File: src/rtl/if_id_pipe.sv
// rtl/if_id_pipe.sv - IF/ID boundary register with valid/ready, flush and optional skid entry
module if_id_pipe #(
    parameter int                 INSTR_W = 32,
    parameter int                 PC_W    = 64,
    parameter logic [INSTR_W-1:0] NOP     = 32'h00000013,
    parameter int                 SKID    = 1
) (
    input  logic               clk,
    input  logic               reset,
    input  logic               in_valid,
    output logic               in_ready,
    input  logic [INSTR_W-1:0] in_instr,
    input  logic [PC_W-1:0]    in_pc,
    input  logic [PC_W-1:0]    in_pc_plus4,
    input  logic               flush,
    output logic               out_valid,
    input  logic               out_ready,
    output logic [INSTR_W-1:0] out_instr,
    output logic [PC_W-1:0]    out_pc,
    output logic [PC_W-1:0]    out_pc_plus4,
    output logic [1:0]         occupancy
);

    // Main entry drives out_* directly; it is loaded with NOP/0 whenever it
    // goes invalid so bubbles come straight from flops with no output mux.
    logic               main_valid_q, main_valid_d;
    logic [INSTR_W-1:0] main_instr_q, main_instr_d;
    logic [PC_W-1:0]    main_pc_q, main_pc_d;
    logic [PC_W-1:0]    main_pc4_q, main_pc4_d;

    // Skid entry holds the second beat (always younger than main).
    logic               skid_valid_q, skid_valid_d;
    logic [INSTR_W-1:0] skid_instr_q, skid_instr_d;
    logic [PC_W-1:0]    skid_pc_q, skid_pc_d;
    logic [PC_W-1:0]    skid_pc4_q, skid_pc4_d;

    // Registered ready, used only in the skid build.
    logic               in_ready_q, in_ready_d;

    logic               accept;
    logic               drain;

    assign in_ready     = (SKID != 0) ? in_ready_q : (!main_valid_q || out_ready);
    assign accept       = in_valid && in_ready;
    assign drain        = main_valid_q && out_ready;

    assign out_valid    = main_valid_q;
    assign out_instr    = main_instr_q;
    assign out_pc       = main_pc_q;
    assign out_pc_plus4 = main_pc4_q;
    assign occupancy    = skid_valid_q ? 2'd2 : (main_valid_q ? 2'd1 : 2'd0);

    // Next-state for both entries: flush empties everything, otherwise
    // EMPTY/ONE/TWO transitions keep beats in arrival order.
    always_comb begin
        main_valid_d = main_valid_q;
        main_instr_d = main_instr_q;
        main_pc_d    = main_pc_q;
        main_pc4_d   = main_pc4_q;
        skid_valid_d = skid_valid_q;
        skid_instr_d = skid_instr_q;
        skid_pc_d    = skid_pc_q;
        skid_pc4_d   = skid_pc4_q;

        if (flush) begin
            main_valid_d = 1'b0;
            main_instr_d = NOP;
            main_pc_d    = '0;
            main_pc4_d   = '0;
            skid_valid_d = 1'b0;
            skid_instr_d = NOP;
            skid_pc_d    = '0;
            skid_pc4_d   = '0;
        end else if (skid_valid_q) begin
            // TWO: ready is low, only a drain can move things
            if (drain) begin
                main_valid_d = 1'b1;
                main_instr_d = skid_instr_q;
                main_pc_d    = skid_pc_q;
                main_pc4_d   = skid_pc4_q;
                skid_valid_d = 1'b0;
                skid_instr_d = NOP;
                skid_pc_d    = '0;
                skid_pc4_d   = '0;
            end
        end else if (main_valid_q) begin
            // ONE
            if (accept && drain) begin
                main_instr_d = in_instr;
                main_pc_d    = in_pc;
                main_pc4_d   = in_pc_plus4;
            end else if (accept && (SKID != 0)) begin
                skid_valid_d = 1'b1;
                skid_instr_d = in_instr;
                skid_pc_d    = in_pc;
                skid_pc4_d   = in_pc_plus4;
            end else if (drain) begin
                main_valid_d = 1'b0;
                main_instr_d = NOP;
                main_pc_d    = '0;
                main_pc4_d   = '0;
            end
        end else if (accept) begin
            // EMPTY
            main_valid_d = 1'b1;
            main_instr_d = in_instr;
            main_pc_d    = in_pc;
            main_pc4_d   = in_pc_plus4;
        end

        in_ready_d = !skid_valid_d;
    end

    // State registers; reset clears both entries and holds ready low.
    always_ff @(posedge clk) begin
        if (reset) begin
            main_valid_q <= 1'b0;
            main_instr_q <= NOP;
            main_pc_q    <= '0;
            main_pc4_q   <= '0;
            skid_valid_q <= 1'b0;
            skid_instr_q <= NOP;
            skid_pc_q    <= '0;
            skid_pc4_q   <= '0;
            in_ready_q   <= 1'b0;
        end else begin
            main_valid_q <= main_valid_d;
            main_instr_q <= main_instr_d;
            main_pc_q    <= main_pc_d;
            main_pc4_q   <= main_pc4_d;
            skid_valid_q <= skid_valid_d;
            skid_instr_q <= skid_instr_d;
            skid_pc_q    <= skid_pc_d;
            skid_pc4_q   <= skid_pc4_d;
            in_ready_q   <= in_ready_d;
        end
    end

endmodule

File: config.mk
export PLATFORM = asap7
export DESIGN_NAME = if_id_pipe
export DESIGN_NICKNAME = d
export VERILOG_FILES = /design/src/rtl/if_id_pipe.sv
export SDC_FILE = /design/constraint.sdc
export NUM_CORES = 1
export LEC_CHECK = 0
export BUFFER_PORTS_ARGS = -buffer_cell BUFx2_ASAP7_75t_R
export CELL_PAD_IN_SITES_DETAIL_PLACEMENT = 0
export CELL_PAD_IN_SITES_GLOBAL_PLACEMENT = 1
export CORE_MARGIN = 1
export CORE_UTILIZATION = 48
export CORNER = TC
export CTS_CLUSTER_SIZE = 16
export DETAILED_ROUTE_END_ITERATION = 8
export GPL_TIMING_DRIVEN = 0
export PLACE_DENSITY = 0.95
export SLEW_MARGIN = 30
export SYNTH_ARGS = -nofsm -noshare
export SYNTH_HDL_FRONTEND = slang
export SYNTH_SLANG_ARGS = --single-unit
File: constraint.sdc
# times in ps, capacitances in fF
create_clock -name clk -period 461 [get_ports clk]
set_clock_uncertainty 10 [all_clocks]
set_input_delay 115.25 -clock clk [delete_from_list [all_inputs] [get_ports clk]]
set_output_delay 115.25 -clock clk [all_outputs]
set_load 10 [all_outputs]
==> results of run 1 <==
==> worst max-delay path by stage <==
stage	start	endpoint	cells after the start
detailed placement	out_ready	skid_instr_q[26]	7
global route	skid_valid_q	occupancy[0]	4
finish	skid_valid_q	occupancy[0]	4
floorplan	out_ready	skid_instr_q[23]	6
global placement	out_ready	skid_instr_q[30]	7
CTS	skid_valid_q	occupancy[0]	4
==> logic make-up (layout without fill, tap and decap cells) <==
family | count (synthesis) | count (layout)
AO/OA/AOI/OAI | 639 | 639
AND/OR/NAND/NOR | 504 | 504
flip-flops | 323 | 323
buffers and inverters | 521 | 875
==> layout by cell type, fill, tap and decap left out, types with 14 or more instances in the layout <==
| cell type | instances |
|---|---|
| DFFHQNx1 | 323 |
| OA211x2 | 157 |
| AND3x1 | 14 |
| AND2x2 | 163 |
| BUFx16f | 21 |
| OA21x2 | 154 |
| AOI211x1 | 157 |
| INVx1 | 326 |
| BUFx3 | 20 |
| OR2x2 | 158 |
| BUFx2 | 485 |
| AO32x1 | 153 |
| NAND2x1 | 159 |
==> Yosys cell counts <==
cell type  count
OR2x2        158
AO32x1       153
INVx4          1
OAI21x1        3
BUFx3         20
BUFx12f        1
NAND2x1      159
BUFx2        157
BUFx4f         1
DFFHQNx1     323
OA211x2      157
AND5x2         1
AO21x1         1
OR4x1          1
BUFx6f        13
AND4x1         1
OA21x2       154
AO221x1        4
INVx2          2
AOI21x1        1
NOR2x1         2
INVx1        326
AO32x2         1
AND2x2       163
OA31x2         8
OR3x1          5
AOI211x1     157
AND3x1        14
==> layout make-up <==
| type | count | area (sq um) | share of cell area |
|---|---|---|---|
| Multi-Input combinational cell | 1143 | 127 | 0.440 |
| Clock buffer | 24 | 7.26 | 0.0252 |
| Inverter | 329 | 14.5 | 0.0503 |
| Tap cell | 168 | 4.90 | 0.0170 |
| Timing Repair Buffer | 328 | 23.9 | 0.0831 |
| Clock inverter | 2 | 0.787 | 0.00274 |
| Buffer | 192 | 15.5 | 0.0538 |
| Sequential cell | 323 | 94.2 | 0.327 |
==> critical path, cell delays in order, from the launching register on <==
cell      delay (ps)
DFFHQNx1          54
BUFx6f            24
BUFx2             36
AND2x2            38
BUFx2             45
==> flip-flops by register name (all words and copies together), names as in the netlist <==
register,count
in_ready,1
out_instr,32
out_pc,64
out_pc_plus4,64
out_valid,1
skid_instr_q,32
skid_pc4_q,64
skid_pc_q,64
skid_valid_q,1
==> power by group through the flow <==
stage	logic, mW	registers (mW)	clock network (mW)
2_1_floorplan	0.187	0.894	0
3_3_place_gp	0.261	0.896	0
3_5_place_dp	0.262	0.896	0
4_1_cts	0.263	0.872	0.647
5_1_grt	0.273	0.871	0.671
6_report	0.263	0.871	0.643
==> through the flow <==
stage	hold WS [ps]	util	setup WS (ps)
final	25.9	0.557	35.9
after global routing	21.7	0.557	24.5
after CTS	19.2	0.557	29.1
after detailed placement	47.5	0.541	59.3
after global placement	48.0	0.541	61.7
after floorplan	46.1	-	141
==> metal layers <==
layer  global-route usage  vias up
M1                      -     7449
M2                  0.281    10400
M3                  0.243     1223
M4                 0.0323      247
M5                 0.0296        2
M6                      0        0
M7                      0        -
==> metrics.yaml, run 1 <==
ys_types: 28
holdCritStartpoint: "reset"
clock_latency_ps: 98
top_level_ports: 329
vias: 19300
drive_above_1_share: 0.509
synth_top_area_share: 0.376
dp.cells: 2483
slew_headroom: 0.724
fin_nets: 2506
wl_m2_mm: 2.44
critical_path_class: "reg2out"
root_buffer: "BUFx8"
synth_comb_area_leader: "compound AO/OA/AOI/OAI gates"
dr.pass1.iters: 4
synth.area.top_cells: "DFFHQNx1, AOI211x1, OA211x2, AO32x1, OA21x2"
ir_drop_mv: 2.33
yosys_warnings: 1
min_to: "skid_valid_q"
syn_to_final_growth_pct: 14.7
die-area_sq_um: 618
tightest_slew_ps: 88.3
yosys.area_share.simple: 0.177
via_per_inst: 7.70
track_usage: 0.121
wire_per_inst_microns: 2.53
rows: 84
syn_area_sq_um: 251
crit-reg2reg-launch: "skid_valid_q"
startpoint_type: "flip-flop"
hold_path_class: "in2reg"
synthAdderAreaFrac: 0
initial_core_util: 0.485
critPathArrivalTime_ps: 300
finalWirelength_mm: 6.34
power_density_nw_per_um2: 6180
synth_compound_area_frac: 0.328
p_switching_mw: 0.486
drtIter0Drc: 515
ctsHoldBuffers: 0
grt_pass1_vias: 18100
timing.setup.tns_ps: 0
seq_power_share: 0.490
ys_seq_area_frac: 0.376
h-tree-depth: 1
synth-seq-cells: 323
power_mw: 1.78
slew_viol_final: 0
endpoint_kind: "primary output"
grt_max_degree: 17
clkSinkCount: 323
syn_inst: 1987
place_area_sq_um: 280
route.m4.wl_microns: 644
setup_viol: 0
leakagePower_nw: 285
drcViolationCount: 0
fp.dieW_microns: 24.9
cts_tree: "built"
required_ps: 336
max_cap_viol_count: 0
hold_viol: 0
wl_m3_mm: 3.00
clock.fmax_ghz: 2.35
ant_nets: 0
synth_xor_area_frac: 0
core_sq_um: 517
min_path_cells: 2
fin_crit_sh: 0.922
cts_setup_buffers: 0
status: "completed"
r2r_setup_slack_ps: 129
clk_pin_slew_ps: 14
synth_largest_area_cell: "DFFHQNx1"
syn-num-nets: 2152
grt_pass1_wl_mm: 9.62
period_minus_slack_ps: 425
p_int_mw: 1.29
clkPwrFrac: 0.362
fin_cells: 2509
rsz0062_at_grt: "false"
p_comb_frac: 0.148
synth.avg_cell_area_sq_um: 0.126
n_fill_cell: 2634
final_area_sq_um: 288
ff2ff_path_depth: 7
place_hpwl_mm: 4.73
grt_overflow: 0
critPathMaxFanout: 10
die_y_microns: 24.9
port_buffers: 328
place.gp.congestion: 0.567
r2r_end: "skid_pc_q[57]"
cts_resized: 0
antenna-diode-count: 0
numCtsBuffers: 24
switching_share: 0.274
cts_buffer_depth: 3
Note: power is estimated with default switching activity, not from simulation.
==> run 2, diff against run 1 <==
Settings changed: CORE_ASPECT_RATIO set to 1.5, SKIP_CTS_REPAIR_TIMING set to 1, TNS_END_PERCENT set to 5.
==> run 2 against run 1 <==
  * Combinational power barely moved
  * Cell area rose by 0.37%
  * Largest power group unchanged
  * Die area rose by 0.30%
  * Power rose by 0.33%
  * First-iteration DRC count fell by 36%
  * Setup slack improved by 3.4 ps
  * Largest cell class unchanged
  * Clock-buffer cell count rose by 1
  * Flip-flop and latch count did not move
  * Clock power rose by 0.9%
==> metrics.yaml, run 2 (synthesis gave the netlist of run 1 again) <==
grt_pass1_wl_mm: 9.58  # -0.49%
drcViolationCount: 0  # unchanged
root_buffer: "BUFx8"
critical_path.startpoint: "skid_valid_q"
h-tree-depth: 1  # unchanged
cpMaxStageDelayCell: "DFFHQNx1"
required_ps: 336  # about the same
vias: 18900  # -2.0%
cts_tree: "built"
status: "completed"
fin_nets: 2506  # unchanged
leakagePower_nw: 285  # about the same
path_common_cell: "BUFx2"
slew_headroom: 0.716  # -0.00796
final_cell_mix: "BUFx2, INVx1, DFFHQNx1"
route.m4.wl_microns: 654  # +1.6%
hold_viol: 0  # unchanged
die_y_microns: 30.0  # +21%
critical_path_class: "reg2out"
final_area_sq_um: 289  # +0.37%
clk_pin_slew_ps: 14  # about the same
fin_crit_sh: 0.915  # -0.00746
clkSinkCount: 323  # unchanged
max_cap_viol_count: 0  # unchanged
clock.fmax_ghz: 2.37  # +0.82%
port_buffers: 328  # unchanged
tightest_slew_ps: 90.8  # +2.55 ps
cts_buffer_depth: 3  # unchanged
ir_drop_mv: 3.89  # +67%
hold_path_class: "in2reg"
dr.pass1.iters: 4  # unchanged
cpPeakStageDelay_ps: 53  # about the same
critPathArrivalTime_ps: 296  # -3 ps
antenna-diode-count: 0  # unchanged
top_level_ports: 329  # unchanged
rsz0062_at_grt: "false"
place_area_sq_um: 281  # +0.40%
rows: 103  # +23%
critPathMaxFanout: 10  # unchanged
ant_nets: 0  # unchanged
clock_latency_ps: 94  # -3 ps
p_int_mw: 1.30  # +0.88%
endpoint_kind: "primary output"
drtIter0Drc: 332  # -36%
grt_pass1_vias: 18100  # -0.27%
track_usage: 0.119  # -0.00170
drive_above_1_share: 0.509  # unchanged
grt_max_degree: 17  # unchanged
wire_per_inst_microns: 2.48  # -1.8%
place_hpwl_mm: 4.86  # +2.8%
timing.setup.tns_ps: 0  # unchanged
crit_family: "buffers and inverters"
startpoint_type: "flip-flop"
initial_core_util: 0.484  # -0.00119
wl_m3_mm: 3.18  # +6.3%
p_comb_frac: 0.147  # about the same
syn_to_final_growth_pct: 15.1
switching_share: 0.270  # -0.00394
clkPwrFrac: 0.364  # +0.002
final_common_cell: "BUFx2"
grt_overflow: 0  # unchanged
die-area_sq_um: 620  # +0.30%
n_fill_cell: 2612  # -0.84%
seq_power_share: 0.489  # about the same
cp_num_buf_inv: 3  # unchanged
finalWirelength_mm: 6.32  # -0.33%
holdCritStartpoint: "reset"
numCtsBuffers: 24  # unchanged
setup_viol: 0  # unchanged
wl_m2_mm: 2.27  # -7.1%
via_per_inst: 7.43  # -3.4%
path_cells: "BUFx6f, BUFx2, AND2x2, BUFx2"
crit-reg2reg-launch: "out_valid"
fp.dieW_microns: 20.7  # -17%
power_density_nw_per_um2: 6170  # about the same
period_minus_slack_ps: 422  # -3.44 ps
core_sq_um: 518  # +0.25%
p_switching_mw: 0.481  # -1.1%
place.gp.congestion: 0.569  # +0.46%
slew_viol_final: 0  # unchanged
run 2: changes by cell type in the layout (fill, tap and decap cells not counted):
cell | previous run | this run
BUFx16f | 21 | 22
CKINVDCx11 | 1 | 0
run 2: final timing paths:
kind | end | slack, ps | cells after the start
max | occupancy[0] | 39 | 4
min reg2reg | out_pc_plus4[40] | 48 | 1
max reg2reg | skid_instr_q[29] | 133 | 6
min | skid_valid_q | 29 | 2
run 2: worst register-to-register path, stage delays in order, from the launching register on:
cell      delay (ps)
DFFHQNx1          59
INVx2             26
AND5x2            63
BUFx2             50
BUFx2             45
AO32x1            35
OA21x2            22
run 2: power by group through the flow:
stage	Clock, mW	Combinational (mW)	Sequential [mW]
floorplan	0	0.187	0.894
global placement	0	0.261	0.896
detailed placement	0	0.262	0.896
CTS	0.652	0.263	0.872
global route	0.676	0.272	0.871
finish	0.649	0.262	0.871
run 2: metal layers:
layer / GRT usage / up-vias
M3: 0.258 / 1174
M6: 0 / 0
M2: 0.254 / 10100
M1: - / 7449
M4: 0.0370 / 191
M7: 0 / -
M5: 0.0258 / 2
run 2: layout make-up:
cell class              instances  area [sq um]  share of cell area
well taps                     206          6.01              0.0208
plain buffers                 192          15.5              0.0536
inverters                     329          14.5              0.0501
clock buffers                  25          7.58              0.0263
repair buffers                328          23.9              0.0828
flip-flops and latches        323          94.2               0.326
multi-input cells            1143           127               0.439
clock inverters                 1         0.408             0.00141
run 2: stage by stage:
step                      setup slack [ps]  hold WS [ps]  utilization  power, mW  instances
final                                 39.3          29.4        0.557       1.78       2547
after global routing                  26.9          24.3        0.557       1.82       2547
after CTS                             34.9          24.8        0.557       1.79       2547
after detailed placement              56.0          47.7        0.542       1.16       2521
after global placement                61.4          47.8        0.542       1.16       2521
after floorplan                        141          46.1            -       1.08       1987
==> run 3, diff against run 2 <==
Settings changed: CAP_MARGIN set to 10, CORE_MARGIN 1 to not set, PLACE_DENSITY 0.95 to not set, PLACE_DENSITY_LB_ADDON set to 0.1.
==> run 3 against run 2 <==
  * Sequential share of layout area unchanged
  * Utilization unchanged
  * Critical endpoint unchanged
  * First-iteration DRC count up 35%
  * Cell count unchanged
  * Sequential power about the same
  * Critical path type unchanged
  * Setup slack worse by 4.6 ps
  * Combinational power about the same
  * Cell area unchanged
==> metrics.yaml, run 3 (synthesis gave the netlist of run 1 again) <==
status: "completed"
die_y_microns: 30.0  # unchanged
clk_pin_slew_ps: 14  # about the same
drtIter0Drc: 449  # +35%
critical_path.startpoint: "skid_valid_q"
syn_to_final_growth_pct: 15.1  # unchanged
r2r_end: "skid_instr_q[5]"
period_minus_slack_ps: 426  # +4.57 ps
endpoint_kind: "primary output"
hold_viol: 0  # unchanged
die-area_sq_um: 620  # unchanged
ff2ff_path_depth: 6  # unchanged
rsz0062_at_grt: "false"
track_usage: 0.120  # +0.00159
grt_pass1_wl_mm: 9.63  # +0.58%
fin_crit_sh: 0.925  # +0.00991
clkSinkCount: 323  # unchanged
root_buffer: "BUFx8"
grt_max_degree: 17  # unchanged
via_per_inst: 7.43  # about the same
hold_path_class: "in2reg"
ant_nets: 0  # unchanged
multiInputGateArea_sq_um: 127  # unchanged
drive_above_1_share: 0.509  # unchanged
fin_nets: 2506  # unchanged
final_common_cell: "BUFx2"
ir_drop_mv: 4.20  # +7.8%
critical_path_class: "reg2out"
clock_latency_ps: 94  # about the same
cts_tree: "built"
port_buffers: 328  # unchanged
critPathArrivalTime_ps: 301  # +5 ps
max_cap_viol_count: 0  # unchanged
fp.dieW_microns: 20.7  # unchanged
hold_ws_ps: 29.1  # -0.296 ps
initial_core_util: 0.484  # unchanged
grt_pass1_vias: 17800  # -1.6%
required_ps: 336  # about the same
finalWirelength_mm: 6.39  # +1.1%
critPathMaxFanout: 10  # unchanged
dr.pass1.iters: 4  # unchanged
tightest_slew_ps: 72.1  # -18.7 ps
clock.fmax_ghz: 2.35  # -1.1%
r2r_setup_slack_ps: 141  # +8 ps
n_fill_cell: 2871  # +9.9%
setup_viol: 0  # unchanged
power_density_nw_per_um2: 6180  # +0.13%
vias: 18900  # -0.026%
cts_buffer_depth: 3  # unchanged
place.gp.congestion: 0.557  # -2.2%
slew_headroom: 0.775  # +0.0586
cp-endpoint: "occupancy[0]"
drcViolationCount: 0  # unchanged
numCtsBuffers: 24  # unchanged
final_cell_mix: "BUFx2, INVx1, DFFHQNx1"
timing.setup.tns_ps: 0  # unchanged
grt_overflow: 0  # unchanged
place_hpwl_mm: 4.80  # -1.2%
crit-reg2reg-launch: "out_valid"
top_level_ports: 329  # unchanged
seq_area_sq_um: 94.2  # unchanged
antenna-diode-count: 0  # unchanged
wire_per_inst_microns: 2.51  # +1.1%
startpoint_type: "flip-flop"
h-tree-depth: 1  # unchanged
slew_viol_final: 0  # unchanged
rows: 103  # unchanged
leakagePower_nw: 285  # unchanged
core_sq_um: 518  # unchanged
-- run 3: cell counts in the layout (fill, tap and decap cells not counted) --
Identical to the previous run, type by type.
-- run 3: cell type report --
type                            instances  area share
Multi-Input combinational cell       1143       0.439
Buffer                                192      0.0536
Inverter                              329      0.0501
Tap cell                              206      0.0208
Sequential cell                       323       0.326
Clock inverter                          1     0.00141
Timing Repair Buffer                  328      0.0828
Clock buffer                           25      0.0263
-- run 3: where the power goes --
part | leakage, nW | internal (mW) | switching (mW) | total (mW)
sequential | 71.1 | 0.859 | 0.0120 | 0.871
clock | 12.2 | 0.350 | 0.301 | 0.651
combinational | 202 | 0.0923 | 0.170 | 0.263
-- run 3: stage by stage --
| stage | area [sq um] | total power [mW] | setup slack [ps] | std cells | utilization |
|---|---|---|---|---|---|
| final | 289 | 1.79 | 34.8 | 2547 | 0.557 |
| after global routing | 289 | 1.83 | 25.2 | 2547 | 0.557 |
| after CTS | 289 | 1.80 | 32.2 | 2547 | 0.557 |
| after detailed placement | 281 | 1.16 | 61.7 | 2521 | 0.542 |
| after global placement | 281 | 1.16 | 63.0 | 2521 | 0.542 |
| after floorplan | 251 | 1.08 | 141 | 1987 | - |
-- run 3: per-layer routing --
metal / vias up / routed length, microns / share of wire / GRT usage
M7: - / 0 / 0 / 0
M4: 160 / 599 / 0.094 / 0.0332
M6: 0 / 0 / 0 / 0
M1: 7449 / - / - / -
M2: 10300 / 2530 / 0.40 / 0.280
M3: 1065 / 3070 / 0.48 / 0.248
M5: 0 / 191 / 0.030 / 0.0250
-- run 3: worst min-delay path by stage --
| stage | start | end | slack (ps) | cells after the start |
|---|---|---|---|---|
| after floorplan | out_pc[0] | out_pc[0] | 46 | 1 |
| after global placement | out_pc[5] | out_pc[5] | 48 | 1 |
| after detailed placement | out_pc[12] | out_pc[12] | 47 | 1 |
| after CTS | reset | skid_valid_q | 25 | 2 |
| after global routing | reset | skid_valid_q | 25 | 2 |
| final | reset | skid_valid_q | 29 | 2 |
-- run 3: critical path: stages (launching register included) --
cell and delay (ps):
DFFHQNx1 53, BUFx6f 24, BUFx2 37, AND2x2 39, BUFx2 45
